$ cat src/rtl/myip_adc_tap_mc_if.sv
// AXI4-Lite bus bundle for the multi-channel ADC tap (6-bit address, 32-bit data).
interface myip_adc_tap_mc_if;
    logic [5:0]  AWADDR;
    logic        AWVALID;
    logic        AWREADY;
    logic [31:0] WDATA;
    logic [3:0]  WSTRB;
    logic        WVALID;
    logic        WREADY;
    logic [1:0]  BRESP;
    logic        BVALID;
    logic        BREADY;
    logic [5:0]  ARADDR;
    logic        ARVALID;
    logic        ARREADY;
    logic [31:0] RDATA;
    logic [1:0]  RRESP;
    logic        RVALID;
    logic        RREADY;

    modport master (
        output AWADDR, AWVALID, WDATA, WSTRB, WVALID, BREADY, ARADDR, ARVALID, RREADY,
        input  AWREADY, WREADY, BRESP, BVALID, ARREADY, RDATA, RRESP, RVALID
    );

    modport slave (
        input  AWADDR, AWVALID, WDATA, WSTRB, WVALID, BREADY, ARADDR, ARVALID, RREADY,
        output AWREADY, WREADY, BRESP, BVALID, ARREADY, RDATA, RRESP, RVALID
    );
endinterface

$ cat src/rtl/myip_adc_tap_mc.sv
// Multi-channel ADC tap: per-channel hold registers drained round-robin into a sample FIFO,
// AXI4-Lite CSRs and a level interrupt. Define ADC_TAP_THRESH_EN for per-channel threshold IRQs.
module myip_adc_tap_mc #(
    parameter int unsigned NUM_CH     = 4,
    parameter int unsigned DATA_W     = 12,
    parameter int unsigned FIFO_DEPTH = 16
) (
    input  logic                     ACLK,
    input  logic                     ARESET,
    myip_adc_tap_mc_if.slave         s_axi,
    input  logic [NUM_CH-1:0]        adc_valid,
    input  logic [NUM_CH*DATA_W-1:0] adc_data,
    output logic                     irq
);
    localparam int unsigned ISR_W = NUM_CH + 2;
    localparam int unsigned PTR_W = $clog2(FIFO_DEPTH);
    localparam int unsigned CNT_W = PTR_W + 1;
    localparam int unsigned CH_W  = (NUM_CH > 1) ? $clog2(NUM_CH) : 1;
    localparam int unsigned ENT_W = 3 + DATA_W;

    localparam logic [3:0] A_GIE    = 4'h0;
    localparam logic [3:0] A_IER    = 4'h1;
    localparam logic [3:0] A_CTRL   = 4'h2;
    localparam logic [3:0] A_ACK    = 4'h3;
    localparam logic [3:0] A_ISR    = 4'h4;
    localparam logic [3:0] A_WMARK  = 4'h5;
    localparam logic [3:0] A_THRESH = 4'h6;
    localparam logic [3:0] A_FIFO   = 4'h7;
    localparam logic [3:0] A_STATUS = 4'h8;

    // AXI channel state
    logic        aw_rdy;
    logic        b_vld;
    logic        ar_rdy;
    logic        r_vld;
    logic [31:0] r_data;
    logic        wr_fire_c;
    logic        rd_fire_c;
    logic [3:0]  wr_sel_c;
    logic [3:0]  rd_sel_c;
    logic        axi_unused;

    // CSRs
    logic              gie;
    logic [ISR_W-1:0]  ier;
    logic [ISR_W-1:0]  isr;
    logic [NUM_CH-1:0] en_mask;
    logic [7:0]        wmark;
`ifdef ADC_TAP_THRESH_EN
    logic [DATA_W-1:0] thresh;
`endif

    // Capture, arbitration and FIFO
    logic [NUM_CH-1:0] hold_full;
    logic [DATA_W-1:0] hold_data [NUM_CH];
    logic [CH_W-1:0]   rr_ptr;
    logic [ENT_W-1:0]  fifo_mem [FIFO_DEPTH];
    logic [PTR_W-1:0]  wr_ptr;
    logic [PTR_W-1:0]  rd_ptr;
    logic [CNT_W-1:0]  count;

    logic              fifo_empty_c;
    logic              fifo_full_c;
    logic              flush_c;
    logic              push_c;
    logic              pop_c;
    logic              gnt_vld_c;
    logic [CH_W-1:0]   gnt_ch_c;
    int unsigned       rr_idx_c;
    logic [NUM_CH-1:0] cap_c;
    logic              ovf_c;
    logic [ISR_W-1:0]  ack_c;
    logic [ISR_W-1:0]  isr_set_c;
    logic [31:0]       fifo_word_c;
    logic [31:0]       status_c;
    logic [31:0]       rd_mux_c;

    assign s_axi.AWREADY = aw_rdy;
    assign s_axi.WREADY  = aw_rdy;
    assign s_axi.BVALID  = b_vld;
    assign s_axi.BRESP   = 2'b00;
    assign s_axi.ARREADY = ar_rdy;
    assign s_axi.RVALID  = r_vld;
    assign s_axi.RDATA   = r_data;
    assign s_axi.RRESP   = 2'b00;

    assign axi_unused = ^{s_axi.WSTRB, s_axi.WDATA, s_axi.AWADDR[1:0], s_axi.ARADDR[1:0]};

    assign wr_fire_c = aw_rdy & s_axi.AWVALID & s_axi.WVALID;
    assign rd_fire_c = ar_rdy & s_axi.ARVALID;
    assign wr_sel_c  = s_axi.AWADDR[5:2];
    assign rd_sel_c  = s_axi.ARADDR[5:2];

    assign fifo_empty_c = (count == '0);
    assign fifo_full_c  = (count == CNT_W'(FIFO_DEPTH));
    assign flush_c      = wr_fire_c && (wr_sel_c == A_CTRL) && s_axi.WDATA[31];
    assign push_c       = gnt_vld_c && !fifo_full_c && !flush_c;
    assign pop_c        = rd_fire_c && (rd_sel_c == A_FIFO) && !fifo_empty_c;
    assign ack_c        = (wr_fire_c && (wr_sel_c == A_ACK)) ? s_axi.WDATA[ISR_W-1:0] : '0;

    // Ready is a one-cycle pulse so each address/data pair is taken exactly once
    always_ff @(posedge ACLK or posedge ARESET) begin
        if (ARESET) begin
            aw_rdy <= 1'b0;
            b_vld  <= 1'b0;
            ar_rdy <= 1'b0;
            r_vld  <= 1'b0;
            r_data <= '0;
        end else begin
            aw_rdy <= !aw_rdy && !b_vld && s_axi.AWVALID && s_axi.WVALID;
            if (wr_fire_c)         b_vld <= 1'b1;
            else if (s_axi.BREADY) b_vld <= 1'b0;
            ar_rdy <= !ar_rdy && !r_vld && s_axi.ARVALID;
            if (rd_fire_c) begin
                r_vld  <= 1'b1;
                r_data <= rd_mux_c;
            end else if (s_axi.RREADY) begin
                r_vld  <= 1'b0;
            end
        end
    end

    always_ff @(posedge ACLK or posedge ARESET) begin
        if (ARESET) begin
            gie     <= 1'b0;
            ier     <= '0;
            en_mask <= '0;
            wmark   <= '0;
`ifdef ADC_TAP_THRESH_EN
            thresh  <= '0;
`endif
        end else if (wr_fire_c) begin
            case (wr_sel_c)
                A_GIE:    gie     <= s_axi.WDATA[0];
                A_IER:    ier     <= s_axi.WDATA[ISR_W-1:0];
                A_CTRL:   en_mask <= s_axi.WDATA[NUM_CH-1:0];
                A_WMARK:  wmark   <= s_axi.WDATA[7:0];
`ifdef ADC_TAP_THRESH_EN
                A_THRESH: thresh  <= s_axi.WDATA[DATA_W-1:0];
`endif
                default: ;
            endcase
        end
    end

    // Round-robin search begins at rr_ptr; lowest offset from it wins
    always_comb begin
        gnt_vld_c = 1'b0;
        gnt_ch_c  = '0;
        rr_idx_c  = 0;
        for (int i = NUM_CH - 1; i >= 0; i--) begin
            rr_idx_c = 32'(rr_ptr) + 32'(i);
            if (rr_idx_c >= NUM_CH) rr_idx_c = rr_idx_c - NUM_CH;
            if (hold_full[CH_W'(rr_idx_c)]) begin
                gnt_vld_c = 1'b1;
                gnt_ch_c  = CH_W'(rr_idx_c);
            end
        end
    end

    // A hold being drained this cycle is not counted as overwritten
    always_comb begin
        cap_c = adc_valid & en_mask;
        ovf_c = 1'b0;
        for (int c = 0; c < NUM_CH; c++) begin
            if (cap_c[c] && hold_full[c] && !(push_c && (gnt_ch_c == CH_W'(c)))) ovf_c = 1'b1;
        end
    end

    always_comb begin
        isr_set_c    = '0;
        isr_set_c[0] = (wmark != 8'd0) && (32'(count) >= 32'(wmark));
        isr_set_c[1] = ovf_c;
`ifdef ADC_TAP_THRESH_EN
        for (int c = 0; c < NUM_CH; c++) begin
            isr_set_c[2+c] = cap_c[c] && (adc_data[c*DATA_W +: DATA_W] > thresh);
        end
`endif
    end

    // Set has priority over a same-cycle acknowledge
    always_ff @(posedge ACLK or posedge ARESET) begin
        if (ARESET) begin
            isr <= '0;
            irq <= 1'b0;
        end else begin
            isr <= (isr & ~ack_c) | isr_set_c;
            irq <= gie && (|(isr & ier));
        end
    end

    always_ff @(posedge ACLK or posedge ARESET) begin
        if (ARESET) begin
            hold_full <= '0;
            rr_ptr    <= '0;
            for (int c = 0; c < NUM_CH; c++) hold_data[c] <= '0;
        end else begin
            if (push_c) rr_ptr <= (gnt_ch_c == CH_W'(NUM_CH - 1)) ? '0 : gnt_ch_c + CH_W'(1);
            for (int c = 0; c < NUM_CH; c++) begin
                if (flush_c) begin
                    hold_full[c] <= 1'b0;
                end else if (cap_c[c]) begin
                    hold_full[c] <= 1'b1;
                    hold_data[c] <= adc_data[c*DATA_W +: DATA_W];
                end else if (push_c && (gnt_ch_c == CH_W'(c))) begin
                    hold_full[c] <= 1'b0;
                end
            end
        end
    end

    always_ff @(posedge ACLK or posedge ARESET) begin
        if (ARESET) begin
            wr_ptr <= '0;
            rd_ptr <= '0;
            count  <= '0;
        end else if (flush_c) begin
            wr_ptr <= '0;
            rd_ptr <= '0;
            count  <= '0;
        end else begin
            if (push_c) wr_ptr <= wr_ptr + PTR_W'(1);
            if (pop_c)  rd_ptr <= rd_ptr + PTR_W'(1);
            case ({push_c, pop_c})
                2'b10:   count <= count + CNT_W'(1);
                2'b01:   count <= count - CNT_W'(1);
                default: ;
            endcase
        end
    end

    // Storage only; validity is tracked by the pointers
    always_ff @(posedge ACLK) begin
        if (push_c) fifo_mem[wr_ptr] <= {3'(gnt_ch_c), hold_data[gnt_ch_c]};
    end

    always_comb begin
        fifo_word_c                = '0;
        fifo_word_c[31]            = 1'b1;
        fifo_word_c[26:24]         = fifo_mem[rd_ptr][ENT_W-1 -: 3];
        fifo_word_c[DATA_W-1:0]    = fifo_mem[rd_ptr][DATA_W-1:0];
        status_c                   = '0;
        status_c[8:0]              = 9'(count);
        status_c[16]               = fifo_empty_c;
        status_c[17]               = fifo_full_c;
        rd_mux_c                   = '0;
        case (rd_sel_c)
            A_GIE:    rd_mux_c = 32'(gie);
            A_IER:    rd_mux_c = 32'(ier);
            A_CTRL:   rd_mux_c = 32'(en_mask);
            A_ISR:    rd_mux_c = 32'(isr);
            A_WMARK:  rd_mux_c = 32'(wmark);
`ifdef ADC_TAP_THRESH_EN
            A_THRESH: rd_mux_c = 32'(thresh);
`endif
            A_FIFO:   rd_mux_c = fifo_empty_c ? 32'h0 : fifo_word_c;
            A_STATUS: rd_mux_c = status_c;
            default:  rd_mux_c = '0;
        endcase
    end
endmodule

$ cat src/flat_wrapper.sv
// flat-port wrapper written by rule: the top's interface ports become plain ports
module myip_adc_tap_mc_flat 
#(
    parameter int unsigned NUM_CH     = 4,
    parameter int unsigned DATA_W     = 12,
    parameter int unsigned FIFO_DEPTH = 16
)
  (ACLK, ARESET, adc_valid, adc_data, irq, s_axi_AWADDR, s_axi_AWVALID, s_axi_WDATA, s_axi_WSTRB, s_axi_WVALID, s_axi_BREADY, s_axi_ARADDR, s_axi_ARVALID, s_axi_RREADY, s_axi_AWREADY, s_axi_WREADY, s_axi_BRESP, s_axi_BVALID, s_axi_ARREADY, s_axi_RDATA, s_axi_RRESP, s_axi_RVALID);
  myip_adc_tap_mc_if s_axi_i ();
  input  logic ACLK;
  input  logic ARESET;
  input  logic [NUM_CH-1:0] adc_valid;
  input  logic [NUM_CH*DATA_W-1:0] adc_data;
  output logic irq;
  input wire logic [$bits(s_axi_i.AWADDR)-1:0] s_axi_AWADDR;
  input wire logic [$bits(s_axi_i.AWVALID)-1:0] s_axi_AWVALID;
  input wire logic [$bits(s_axi_i.WDATA)-1:0] s_axi_WDATA;
  input wire logic [$bits(s_axi_i.WSTRB)-1:0] s_axi_WSTRB;
  input wire logic [$bits(s_axi_i.WVALID)-1:0] s_axi_WVALID;
  input wire logic [$bits(s_axi_i.BREADY)-1:0] s_axi_BREADY;
  input wire logic [$bits(s_axi_i.ARADDR)-1:0] s_axi_ARADDR;
  input wire logic [$bits(s_axi_i.ARVALID)-1:0] s_axi_ARVALID;
  input wire logic [$bits(s_axi_i.RREADY)-1:0] s_axi_RREADY;
  output wire logic [$bits(s_axi_i.AWREADY)-1:0] s_axi_AWREADY;
  output wire logic [$bits(s_axi_i.WREADY)-1:0] s_axi_WREADY;
  output wire logic [$bits(s_axi_i.BRESP)-1:0] s_axi_BRESP;
  output wire logic [$bits(s_axi_i.BVALID)-1:0] s_axi_BVALID;
  output wire logic [$bits(s_axi_i.ARREADY)-1:0] s_axi_ARREADY;
  output wire logic [$bits(s_axi_i.RDATA)-1:0] s_axi_RDATA;
  output wire logic [$bits(s_axi_i.RRESP)-1:0] s_axi_RRESP;
  output wire logic [$bits(s_axi_i.RVALID)-1:0] s_axi_RVALID;
  assign s_axi_i.AWADDR = s_axi_AWADDR;
  assign s_axi_i.AWVALID = s_axi_AWVALID;
  assign s_axi_i.WDATA = s_axi_WDATA;
  assign s_axi_i.WSTRB = s_axi_WSTRB;
  assign s_axi_i.WVALID = s_axi_WVALID;
  assign s_axi_i.BREADY = s_axi_BREADY;
  assign s_axi_i.ARADDR = s_axi_ARADDR;
  assign s_axi_i.ARVALID = s_axi_ARVALID;
  assign s_axi_i.RREADY = s_axi_RREADY;
  assign s_axi_AWREADY = s_axi_i.AWREADY;
  assign s_axi_WREADY = s_axi_i.WREADY;
  assign s_axi_BRESP = s_axi_i.BRESP;
  assign s_axi_BVALID = s_axi_i.BVALID;
  assign s_axi_ARREADY = s_axi_i.ARREADY;
  assign s_axi_RDATA = s_axi_i.RDATA;
  assign s_axi_RRESP = s_axi_i.RRESP;
  assign s_axi_RVALID = s_axi_i.RVALID;
  myip_adc_tap_mc #(.NUM_CH(NUM_CH), .DATA_W(DATA_W), .FIFO_DEPTH(FIFO_DEPTH)) u_core (.ACLK(ACLK), .ARESET(ARESET), .s_axi(s_axi_i), .adc_valid(adc_valid), .adc_data(adc_data), .irq(irq));
endmodule
$ cat config.mk
export PLATFORM = asap7
export DESIGN_NAME = myip_adc_tap_mc_flat
export DESIGN_NICKNAME = d
export VERILOG_FILES = /design/src/rtl/myip_adc_tap_mc_if.sv /design/src/rtl/myip_adc_tap_mc.sv /design/src/flat_wrapper.sv
export SDC_FILE = /design/constraint.sdc
export NUM_CORES = 1
export LEC_CHECK = 0
export BUFFER_PORTS_ARGS = -buffer_cell BUFx2_ASAP7_75t_R
export CAP_MARGIN = 20
export CORE_MARGIN = 1
export CORE_UTILIZATION = 40
export CORNER = TC
export CTS_BUF_LIST = BUFx8_ASAP7_75t_R
export DETAILED_ROUTE_END_ITERATION = 8
export SYNTH_ARGS = -nofsm -noshare
export SYNTH_HDL_FRONTEND = slang
export SYNTH_SLANG_ARGS = --single-unit
$ cat constraint.sdc
# times in ps, capacitances in fF
create_clock -name ACLK -period 990 [get_ports ACLK]
set_clock_uncertainty 15 [all_clocks]
set_input_delay 198 -clock ACLK [delete_from_list [all_inputs] [get_ports ACLK]]
set_output_delay 198 -clock ACLK [all_outputs]
set_load 1 [all_outputs]
-- Yosys cells after proc, flatten, opt, wreduce, memory -nomap -nowiden
Memory sizes are Yosys's and may differ from the RTL's.
Index checks and enable logic that the tools add are counted.
- output and inout port bits: 42
- bits in registers: 129
- bits of input ports: 107
- logic and storage cells: 187
- memories kept: 1
- bits in writable memories: 224
- equal/unequal tests: 16
- $lt $le $gt $ge: 10
- bitwise logic cells: 10
- reduce and logical (&&, ||, !) cells: 60
- multiplexer cells: 55
- $add $sub $neg: 12
- memory list (memory ; words ; bits a word ; read ports ; clocked after memory_dff ; write ports ; RTL line ; source):
    u_core.fifo_mem ; 16 ; 14 ; 1 ; 0 ; 1 ; myip_adc_tap_mc.sv:57 ; logic [ENT_W-1:0] fifo_mem [FIFO_DEPTH];
- operators with widths (kind ; number):
    case mux 32 bit (7 select lines) ; 1
    two-way mux 32 bit ; 1
    two-way mux 1 bit ; 30
    logical AND 1 bit ; 26
    binary-select mux 12 bit (select 2 bit) ; 1
    two-way mux 12 bit ; 2
    two-way mux 2 bit ; 9
    equality test 4 x 3 -> 1 bit (second input constant) ; 4
    two-way mux 4 bit ; 4
    AND reduction 2 bit ; 8
    nonzero test 3 bit ; 5
    bitwise AND 6 bit ; 2
    equality test 4 x 2 -> 1 bit (second input constant) ; 3
    greater-or-equal comparator 3 bit (second input constant) ; 4
    less-than comparator 2 x 3 -> 1 bit (second input constant) ; 4
    zero test 1 bit ; 11
    case mux 5 bit (2 select lines) ; 1
    adder 4 x 1 -> 4 bit (second input constant) ; 2
    binary-select mux 1 bit (select 2 bit) ; 4
    equality test 4 x 1 -> 1 bit (second input constant) ; 2
    greater-or-equal comparator 5 x 8 -> 1 bit ; 1
    zero test 4 bit ; 2
    nonzero test 2 bit ; 4
    nonzero test 8 bit ; 1
    other kinds (22) ; 31

-- Logic depth before layout (Yosys ltp)
Gate-level depths: netlist (run 1).
- word-level depth: 19
- depth in mapped cells: 13
- gate-level depth less buffers: 11

-- Worst setup path before layout (run 1)
Ideal clock, no wire load.
- path type: input -> register
- start: input port s_axi_ARADDR[3]
- end: register u_core.count[3]
- buffers on the path: 2
- path slack: 380.6 ps
- data required time: 967.0 ps
- stages: 13
- data arrival time: 586.4 ps
- library setup time: 8.0 ps
- cells stage by stage: BUFx2 INVx1 OR5x1 NOR2x1 BUFx3 NAND2x1 FAx1 FAx1 INVx1 OA211x2 AO21x1 XNOR2x2 AND2x2
- word-level cells in the longest chain between the ends: 6
- elaborated cells on any way between the ends: 8
- those cells by class: 3 x eq/ne; 2 x mux; 3 x reduce/logical
- ends and longest elaborated chain (what ; RTL line ; source):
    from (decl) ; flat_wrapper.sv:21 ; input wire logic [$bits(s_axi_i.ARADDR)-1:0] s_axi_ARADDR;
    equality test 4 x 3 -> 1 bit (*) ; myip_adc_tap_mc.sv:98 ; assign pop_c = rd_fire_c && (rd_sel_c == A_FIFO) && !fifo_empty_c;
    logical AND 1 bit (*) (2 in a row) ; myip_adc_tap_mc.sv:98 ;
    equality test 2 x 1 -> 1 bit / equality test 2 bit (equally long branches) ; myip_adc_tap_mc.sv:224 ; case ({push_c, pop_c})
    case mux 5 bit (2 select lines) ; myip_adc_tap_mc.sv:224 ;
    two-way mux 5 bit ; myip_adc_tap_mc.sv:217 ; end else if (flush_c) begin
    to (signal assigned) ; myip_adc_tap_mc.sv:225 ; 2'b10: count <= count + CNT_W'(1);
    to (signal assigned) ; myip_adc_tap_mc.sv:226 ; 2'b01: count <= count - CNT_W'(1);
    to (decl) ; myip_adc_tap_mc.sv:60 ; logic [CNT_W-1:0] count;
Every way passes the cells marked *; elsewhere a longest branch is shown, timed or not.
A chain may end at the register's enable or synchronous reset.

-- Worst setup path after layout (run 1)
Ends and elaborated chain as after synthesis.

==> results.md, run 1 <==
* Final worst path period share at 0.602
* Critical Path AT at 646 ps
* Fin crit period at 596 ps
* Pwr/cell area at 8100 nW/µm²
* FP Rows at 91
* ANT nets after route at 0
* Die Area at 723 µm²
* Starting DRT DRC Count at 291
* # clock sinks at 338
* Pin count of the biggest net entering global routing at 80
* DIE HEIGHT at 26.9 µm
* Drc violations at 0
* Drt total wl at 5.39 mm
* Post-cts sizing count at 0
* Mapped Cells at 1902
* # IOs at 149
* HPWL Detailed at 3.38 mm
* Fmax at 1680 MHz
* Largest cells by area after synthesis: DFFHQNx1 26%, DFFASRHQNx1 17%, NAND2x1 14%, OA21x2 12%, OA211x2 5.4%
* Routed vias/inst at 7.51
* Setup violators final at 0
* Yosys top cell area share at 0.263
* # fillers at 3023
* Most numerous cell in the Yosys netlist: NAND2x1
* Nets at 2144
* Fin Setup TNS at 0 ps
* Starting density of the core at 0.406
* CTS tree: built
* Clock transition at path regs at 15 ps
* Status: finished clean
* Final Hold Viols at 0
* Slew of the pin with the lowest slew margin at 262 ps
* CTS H-tree depth at 2
* Hold WC Path Type: register to register
* Number of synthesized register bits at 338
* Core area at 610 µm²
* Post-synthesis async set-or-reset flop share at 0.337
* Post-synth top cells: 390 x NAND2x1, 299 x OA21x2, 224 x DFFHQNx1
* Port bufs at 98
* Skew-Pair Late Insertion Delay at 85 ps
* First-pass detailed-route iteration total at 4
* RSZ-0062 raised after global routing: no
* Vias post-DR at 16900
* Setup bufs post-CTS at 0
* Mean Syn Cell Area at 0.130 µm²
* Sequential area share after synthesis at 0.438
* Total CTS buffers at 42
* Ys Warns at 1
* Leakage power at 0.203 µW
* Root Buffer: BUFx8
* Worst VDD drop at 0.00243 V
* Total gr overflow at 0
* Critical-path maximum fanout at 19
* Final Total Pwr at 2140 µW
* Gr usage total at 0.0876
* Max Cap Violations at 0
* Placer congestion estimate at 0.559
* WL per Instance at 2.40 µm
* Share of post-route cells with drive strength above 1 at 0.318
* Placed Area at 254 µm²
* Critical Path Sink Type: register
* Synth Cell Area at 248 µm²
* Main synth FF type: DFFHQNx1
* Vias in the first global route at 14900
* Hold_buf cts at 0
* Yosys top cell by area: DFFHQNx1
* Worst-case clock buffer depth at 3
* Count of cell types in the netlist at 42
* Slew Viols, Final at 0
* Ant. Diodes at 0
* Post-Layout Inst Area at 264 µm²
* Startpoint Class: input port
* First-pass GRT wire length at 8.14 mm
* Relative slew slack at 0.181
* Die Span X at 26.9 µm
* Area growth syn-to-layout at 6.53%
* Hold_ws at 41.7 ps
* Crit Path Category: input port to register
* Worst EP required at 1039 ps
worst paths after layout:
| check | from | to | slack (ps) | cells past startpoint |
|---|---|---|---|---|
| hold / removal | u_core.s_axi.RDATA[16] | u_core.s_axi.RDATA[16] | 42 | 1 |
| hold reg to reg | u_core.s_axi.RDATA[16] | u_core.s_axi.RDATA[16] | 42 | 1 |
| min in group asynchronous | ARESET | u_core.hold_data[36] | 119 | 2 |
| max in group asynchronous | ARESET | u_core.wmark[5] | 702 | 3 |
| setup / recovery | s_axi_ARADDR[3] | u_core.count[3] | 394 | 12 |
| setup reg to reg | u_core.count[0] | u_core.count[3] | 435 | 11 |
layout make-up:
cell class,instances,area [µm²],share of cell area
Clock buffer,53,9.27,0.0351
Clock inverter,20,0.948,0.00359
Inverter,217,9.55,0.0362
Multi-Input combinational cell,1178,115,0.436
Sequential cell,338,109,0.411
Tap cell,182,5.31,0.0201
Tie cell,133,5.82,0.0220
Timing Repair Buffer,125,9.56,0.0362
stage by stage:
step / std cells / util / setup WS, ps
after floorplan: 2033 / - / 381
after CTS: 2246 / 0.433 / 400
after global placement: 2173 / 0.416 / 309
final: 2246 / 0.433 / 394
after global routing: 2246 / 0.433 / 382
after detailed placement: 2173 / 0.416 / 309
cell families after synthesis:
group	share of synthesized area
buffers and inverters	0.0976
flip-flops	0.438
other	0.000353
AO/OA/AOI/OAI	0.227
AND/OR/NAND/NOR	0.229
XOR/XNOR	0.00453
adder cells (fa/ha/maj)	0.00323
layer usage:
layer | GRT usage | vias up | routed length [µm]
M1 | - | 6424 | -
M5 | 0.0179 | 3 | 137
M3 | 0.177 | 796 | 2590
M7 | 0 | - | 0
M4 | 0.0198 | 139 | 432
M2 | 0.211 | 9500 | 2220
M6 | 0 | 0 | 4
where the power goes:
group / internal [µW] / leakage [µW] / switching, µW
registers: 708 / 0.0717 / 143
clock network: 184 / 0.0133 / 147
logic: 479 / 0.118 / 479
total: 1370 / 0.203 / 768
flip-flops by register name (all words and copies together) (netlist names), 2 cells and up:
| signal | cells |
|---|---|
| u_core.count | 5 |
| u_core.en_mask | 4 |
| u_core.fifo_mem | 224 |
| u_core.hold_data | 48 |
| u_core.hold_full | 4 |
| u_core.ier | 6 |
| u_core.isr | 6 |
| u_core.rd_ptr | 4 |
| u_core.rr_ptr | 2 |
| u_core.s_axi.RDATA | 17 |
| u_core.wmark | 8 |
| u_core.wr_ptr | 4 |
layout by cell type, fill, tap and decap left out, types with 5 or more instances in the layout:
cell type and count:
AND2x2 16, AND3x1 35, AND4x1 7, AND4x2 13, AND5x1 5, AO21x1 71
AOI21x1 8, BUFx2 98, BUFx3 26, BUFx8 53, DFFASRHQNx1 114, DFFHQNx1 224
INVx1 231, NAND2x1 390, NOR2x1 17, OA211x2 114, OA21x2 299, OA22x2 5
OAI21x1 15, OR2x2 9, OR3x1 116, OR4x1 19, OR5x1 6, TIEHIx1 114
TIELOx1 19, XNOR2x2 6
worst max-delay path, cell delays in order:
cell and delay (ps):
BUFx2 25, INVx1 27, OR5x1 67, NOR2x1 96, NAND2x1 38, FAx1 49
FAx1 38, INVx1 14, OA211x2 27, AO21x1 18, XNOR2x2 24, AND2x2 19
Note: power is estimated with default switching activity, not from simulation.
==> run 2: changes to the inputs <==
- clock period: 990 -> 590 ps (I/O delays scaled with it)
==> run 2 against run 1 <==
Power is 70% higher. Setup slack worse by 260 ps. Worst hold slack worse by 18 ps. Cell area is 0.96% higher. Clock power is 76% higher. Non-clock buffer count is 8 higher. Critical path type is now register to register.
==> results.md, run 2 (synthesis gave the netlist of run 1 again) <==
* Status: finished clean (unchanged)
* CTS H-tree depth at 2 (unchanged)
* Most frequent cells in the layout: 390 x NAND2x1, 299 x OA21x2, 230 x INVx1, 224 x DFFHQNx1, 116 x OR3x1 (was 390 x NAND2x1, 299 x OA21x2, 231 x INVx1, 224 x DFFHQNx1, 116 x OR3x1)
* Crit Path Category: register to register (was input port to register)
* Worst Setup SP: u_core.count[3] (was s_axi_ARADDR[3])
* First-pass GRT wire length at 8.25 mm (was 8.14 mm)
* CTS tree: built (unchanged)
* Vias post-DR at 17100 (was 16900)
* Leakage power at 0.208 µW (was 0.203 µW)
* Hold WC Path Type: input port to register (was register to register)
* # IOs at 149 (unchanged)
* Post-cts sizing count at 0 (unchanged)
* Final Hold Viols at 0 (unchanged)
* Total CTS buffers at 42 (unchanged)
* Die Span X at 26.9 µm (unchanged)
* Pwr/cell area at 13700 nW/µm² (was 8100 nW/µm²)
* Critical Path Sink Type: register (unchanged)
* HPWL Detailed at 3.39 mm (was 3.38 mm)
* Setup bufs post-CTS at 0 (unchanged)
* Critical-path maximum fanout at 11 (was 19)
* Worst Slack Setup Final at 129 ps (was 394 ps)
* Pin count of the biggest net entering global routing at 146 (was 80)
* Placed Area at 255 µm² (was 254 µm²)
* Fmax at 2170 MHz
* Relative slew slack at 0.291 (was 0.181)
* Fin Setup TNS at 0 ps (unchanged)
* Most flops, register: u_core.fifo_mem (unchanged)
* Worst Hold Launch: s_axi_RREADY (was u_core.s_axi.RDATA[16])
* RSZ-0062 raised after global routing: no (unchanged)
* Port bufs at 98 (unchanged)
* Cells on worst reg2reg path at 11 (unchanged)
* Gr usage total at 0.0887 (was 0.0876)
* Worst VDD drop at 0.00401 V (was 0.00243 V)
* Nets at 2152 (was 2144)
* Leading cell type in the layout, fill and taps excluded: NAND2x1 (unchanged)
* Worst-case clock buffer depth at 3 (unchanged)
* Hold_buf cts at 0 (unchanged)
* Max Cap Violations at 0 (unchanged)
* Root Buffer: BUFx8 (unchanged)
* Die Area at 723 µm² (unchanged)
* FP Rows at 91 (unchanged)
* RR Startpoint: u_core.count[3] (was u_core.count[0])
* Total gr overflow at 0 (unchanged)
* Pre-CTS setup slack at 92.1 ps (was 309 ps)
* Setup violators final at 0 (unchanged)
* Vias in the first global route at 15100 (was 14900)
* WHS Path Cells at 2 (was 1)
* Startpoint Class: register (was input port)
* First-pass detailed-route iteration total at 4 (unchanged)
* Slew Viols, Final at 0 (unchanged)
* Final worst path period share at 0.781
* Worst EP required at 646 ps (was 1039 ps)
* Critical Path AT at 516 ps (was 646 ps)
* Fin crit period at 461 ps
* Drc violations at 0 (unchanged)
* DIE HEIGHT at 26.9 µm (unchanged)
* Slew of the pin with the lowest slew margin at 227 ps (was 262 ps)
* ANT nets after route at 0 (unchanged)
* Area growth syn-to-layout at 7.55% (was 6.53%)
* Skew-Pair Late Insertion Delay at 87 ps (was 85 ps)
* # clock sinks at 338 (unchanged)
* Post-Layout Inst Area at 267 µm² (was 264 µm²)
* Clock transition at path regs at 16 ps (was 15 ps)
* Drt total wl at 5.43 mm (was 5.39 mm)
* Core area at 610 µm² (unchanged)
* Max reg flops at 224 (unchanged)
* Routed vias/inst at 7.59 (was 7.51)
* Starting DRT DRC Count at 348 (was 291)
* WL per Instance at 2.40 µm (about the same)
* Hold_ws at 24.1 ps (was 41.7 ps)
* Share of post-route cells with drive strength above 1 at 0.323 (was 0.318)
* Placer congestion estimate at 0.558 (was 0.559)
* Ant. Diodes at 0 (unchanged)
* Starting density of the core at 0.406 (unchanged)
-- run 2: final cells by class --
type / instances / area, µm²
clock inverters: 22 / 1.15
repair buffers: 133 / 11.4
inverters: 217 / 9.55
well taps: 182 / 5.31
tie cells: 133 / 5.82
flip-flops and latches: 338 / 109
multi-input cells: 1178 / 115
clock buffers: 56 / 9.80
fillers: 3050 / 344
-- run 2: metal layers --
layer / up-vias / wire (µm) / track usage
M3: 902 / 2620 / 0.179
M2: 9657 / 2230 / 0.219
M7: - / 0 / 0
M4: 131 / 447 / 0.0166
M5: 0 / 137 / 0.0178
M1: 6445 / - / -
M6: 0 / 0 / 0
-- run 2: worst paths after layout --
kind | to | slack [ps]
hold reg to reg | u_core.s_axi.RDATA[17] | 42
min in group asynchronous | u_core.hold_data[37] | 38
setup reg to reg | u_core.count[3] | 129
hold / removal | u_core.s_axi.RVALID | 24
setup / recovery | u_core.count[3] | 129
max in group asynchronous | u_core.s_axi.RDATA[8] | 398
-- run 2: worst max-delay path, stage by stage, from the launching register on --
cell         delay (ps)
DFFASRHQNx1          85
AND4x2               41
AO21x1               33
AO21x2               43
NAND2x1              29
FAx1                 35
FAx1                 41
INVx1                13
OA211x2              36
AO21x1               24
XNOR2x2              28
AND2x2               19
-- run 2: per-stage QoR --
step                 util  cells  power, µW
floorplan               -   2033       2970
global route        0.437   2259       3770
finish              0.437   2259       3640
CTS                 0.435   2257       3640
detailed placement  0.417   2179       3060
global placement    0.417   2179       3050
-- run 2: power by group --
| part | switching (µW) | internal, µW | total [µW] |
|---|---|---|---|
| Sequential | 234 | 1190 | 1420 |
| Combinational | 814 | 823 | 1640 |
| Clock | 254 | 328 | 582 |
==> run 3: changes to the inputs <==
- ABC_AREA: unset -> 1
- clock period: 590 -> 430 ps (I/O delays scaled with it)
==> run 3 against run 2 <==
Cell count grew 4.8%. Power rose by 52%. Routed wire length increased by 9.7%. Die area increased by 1.6%. Maximum frequency rose by 11%.
==> results.md, run 3 <==
* Leakage power at 0.219 µW (was 0.208 µW)
* Cells on worst reg2reg path at 12 (was 11)
* Worst VDD drop at 0.00745 V (was 0.00401 V)
* First-pass detailed-route iteration total at 4 (unchanged)
* DIE HEIGHT at 27.1 µm (was 26.9 µm)
* Pwr/cell area at 19700 nW/µm² (was 13700 nW/µm²)
* Area of the multi-input gates at 122 µm² (was 115 µm²)
* CP Cell Sequence: BUFx3 -> NAND2x1 -> NAND2x1 -> NOR2x2 -> NOR2x1 -> AOI21x1 -> NOR2x2 -> BUFx6f -> OAI21x1 -> AOI21x1 -> NOR2x2 -> OAI21x1 (was AND4x2 -> AO21x1 -> AO21x2 -> NAND2x1 -> FAx1 -> FAx1 -> INVx1 -> OA211x2 -> AO21x1 -> XNOR2x2 -> AND2x2)
* Mapped Cells at 1890 (was 1902)
* Critical Path AT at 475 ps (was 516 ps)
* Placed insts at 2237 (was 2179)
* Yosys top cell area share at 0.259 (was 0.263)
* Synth Cell Area at 252 µm² (was 248 µm²)
* Setup violators final at 0 (unchanged)
* Share of post-route cells with drive strength above 1 at 0.189 (was 0.323)
* Slew Viols, Final at 0 (unchanged)
* Die Span X at 27.1 µm (was 26.9 µm)
* Routed vias/inst at 7.69 (was 7.59)
* WL per Instance at 2.52 µm (was 2.40 µm)
* Pre-CTS setup slack at -7.36 ps (was 92.1 ps)
* RSZ-0062 raised after global routing: no (unchanged)
* WHS Path Cells at 2 (unchanged)
* Startpoint Class: register (unchanged)
* # fillers at 3085 (was 3050)
* FP Rows at 92 (was 91)
* Most used cell, CP: NOR2x2
* Number of synthesized register bits at 338 (unchanged)
* Vias in the first global route at 16700 (was 15100)
* Grt M4 use at 0.0189 (was 0.0166)
* Slew of the pin with the lowest slew margin at 172 ps (was 227 ps)
* Max Cap Violations at 0 (unchanged)
* Vias post-DR at 18200 (was 17100)
* Hold_ws at 6.85 ps (was 24.1 ps)
* First-pass GRT wire length at 9.07 mm (was 8.25 mm)
* Clock transition at path regs at 16 ps (about the same)
* Fmax at 2410 MHz (was 2170 MHz)
* Register area at 109 µm² (unchanged)
* Final worst path period share at 0.963 (was 0.781)
* Critical Path Sink Type: register (unchanged)
* GR Util M2 at 0.239 (was 0.219)
* Worst-case clock buffer depth at 3 (unchanged)
* Critical-path maximum fanout at 24 (was 11)
* Ys Warns at 1 (unchanged)
* Hold EP: u_core.hold_data[43] (was u_core.s_axi.RVALID)
* Final Hold Viols at 0 (unchanged)
* Final Non-Filler Cells at 2367 (was 2259)
* Core area at 622 µm² (was 610 µm²)
* Gr usage total at 0.0961 (was 0.0887)
* Slowest library cell on the worst path: DFFASRHQNx1 (unchanged)
* Reg2reg end: u_core.fifo_mem[13][1] (was u_core.count[3])
* Total CTS buffers at 42 (unchanged)
* Drc violations at 0 (unchanged)
* Final Total Pwr at 5540 µW (was 3640 µW)
* Max reg flops at 224 (unchanged)
* Relative slew slack at 0.463 (was 0.291)
* # IOs at 149 (unchanged)
* Starting DRT DRC Count at 353 (was 348)
* Fin crit period at 414 ps (was 461 ps)
* Root Buffer: BUFx8 (unchanged)
* Drt total wl at 5.96 mm (was 5.43 mm)
* M3 GRT Util at 0.190 (was 0.179)
* Slowest stage delay, CP at 79 ps (was 85 ps)
* Yosys top cell by area: DFFHQNx1 (unchanged)
* CTS H-tree depth at 2 (unchanged)
* RR Startpoint: u_core.hold_full[1] (was u_core.count[3])
* Most flops, register: u_core.fifo_mem (unchanged)
* Sequential area share after synthesis at 0.430 (was 0.438)
* Ant. Diodes at 0 (unchanged)
* ANT nets after route at 0 (unchanged)
* Top Usage Layer GRT: M2 (unchanged)
* Post-synthesis async set-or-reset flop share at 0.337 (unchanged)
* Port bufs at 98 (unchanged)
* Most frequent cells in the layout: 564 x AO21x1, 262 x OAI21x1, 224 x DFFHQNx1, 151 x INVx1, 142 x BUFx2 (was 390 x NAND2x1, 299 x OA21x2, 230 x INVx1, 224 x DFFHQNx1, 116 x OR3x1)
* Placer congestion estimate at 0.568 (was 0.558)
* Status: finished clean (unchanged)
* Crit Path Category: register to register (unchanged)
* Core Util, Final at 0.453 (was 0.437)
* Worst Slack Setup Final at 15.8 ps (was 129 ps)
* CTS tree: built (unchanged)
* Skew-Pair Late Insertion Delay at 86 ps (was 87 ps)
* Leading cell type in the layout, fill and taps excluded: AO21x1 (was NAND2x1)
* Most numerous cell in the Yosys netlist: AO21x1 (was NAND2x1)
* Post-synth top cells: 564 x AO21x1, 262 x OAI21x1, 224 x DFFHQNx1 (was 390 x NAND2x1, 299 x OA21x2, 224 x DFFHQNx1)
* Count of cell types in the netlist at 40 (was 42)
* Die Area at 735 µm² (was 723 µm²)
* Mean Syn Cell Area at 0.133 µm² (was 0.130 µm²)
* HPWL Detailed at 4.00 mm (was 3.39 mm)
* Reg2reg setup slack at 16 ps (was 129 ps)
* Area growth syn-to-layout at 11.7% (was 7.55%)
* Hold WC Path Type: input port to register (unchanged)
* Main synth FF type: DFFHQNx1 (unchanged)
* # clock sinks at 338 (unchanged)
* Pin count of the biggest net entering global routing at 67 (was 146)
* Worst Hold Launch: adc_data[7] (was s_axi_RREADY)
* Total gr overflow at 0 (unchanged)
* Nets at 2264 (was 2152)
* Starting density of the core at 0.405 (was 0.406)
* Worst EP required at 491 ps (was 646 ps)
* Largest cells by area after synthesis: DFFHQNx1 26%, AO21x1 20%, DFFASRHQNx1 17%, OAI21x1 12%, BUFx2 4.0% (was DFFHQNx1 26%, DFFASRHQNx1 17%, NAND2x1 14%, OA21x2 12%, OA211x2 5.4%)
-- run 3: cell types whose count changed in the layout (fill, tap and decap cells not counted), moves of 18 or more --
cell and delta:
OAI21x1 +247, NOR2x2 +22, NAND2x1 -323, OR3x1 -108, AO21x1 +493, BUFx2 +44
NOR2x1 +77, BUFx3 +64, OA211x2 -114, BUFx6f +23, OA21x2 -274, OR4x1 -18
INVx1 -79, AOI21x1 +58
-- run 3: worst max path at each step --
stage / start / endpoint / slack [ps]
floorplan: s_axi_AWADDR[5] / u_core.count[3] / 6
global placement: s_axi_AWADDR[2] / u_core.fifo_mem[1][7] / -5
detailed placement: s_axi_AWADDR[2] / u_core.fifo_mem[1][11] / -7
CTS: u_core.rr_ptr[0] / u_core.fifo_mem[12][3] / 4
global route: u_core.hold_full[1] / u_core.fifo_mem[15][1] / 1
finish: u_core.hold_full[1] / u_core.fifo_mem[13][1] / 16
-- run 3: cell type report --
| cell class | instances | area share |
|---|---|---|
| clock buffers | 55 | 0.0342 |
| inverters | 145 | 0.0235 |
| well taps | 184 | 0.0191 |
| flip-flops and latches | 338 | 0.385 |
| multi-input cells | 1231 | 0.433 |
| clock inverters | 17 | 0.00290 |
| tie cells | 133 | 0.0207 |
| repair buffers | 264 | 0.0816 |
-- run 3: kinds of logic after synthesis --
kind of cell    synth area share
flops                      0.430
other cells             0.000347
buf+inv                   0.0860
fa+ha+maj                0.00162
xor+xnor                 0.00260
compound gates             0.377
simple gates               0.102
-- run 3: power breakdown --
part	switching, µW	internal, µW
Clock	338	438
Combinational	1860	1180
Sequential	206	1530
-- run 3: repair_timing --
action | in CTS | in global routing
endpoints found under the setup margin | 0 | 156
setup buffers | 0 | 14
hold endpoints to repair | 23 | 20
resized for setup | 0 | 5
hold buffers | 24 | 20
-- run 3: metrics by stage --
step / setup TNS, ps / area (µm²)
2_1_floorplan: 0 / 258
3_3_place_gp: -45.2 / 266
3_5_place_dp: -66.7 / 266
4_1_cts: 0 / 279
5_1_grt: 0 / 282
6_report: 0 / 282
-- run 3: routing by layer --
layer / wire length [µm] / vias up
M1: - / 6833
M2: 2380 / 10200
M3: 2860 / 1020
M4: 541 / 154
M5: 173 / 0
M6: 0 / 0
M7: 0 / -
-- run 3: worst max-delay path: cells and delay by family, from the launching register on --
kind,cells,cell delay (ps)
AO/OA/AOI/OAI,4,94
buffers and inverters,2,61
flip-flops,1,79
AND/OR/NAND/NOR,6,128
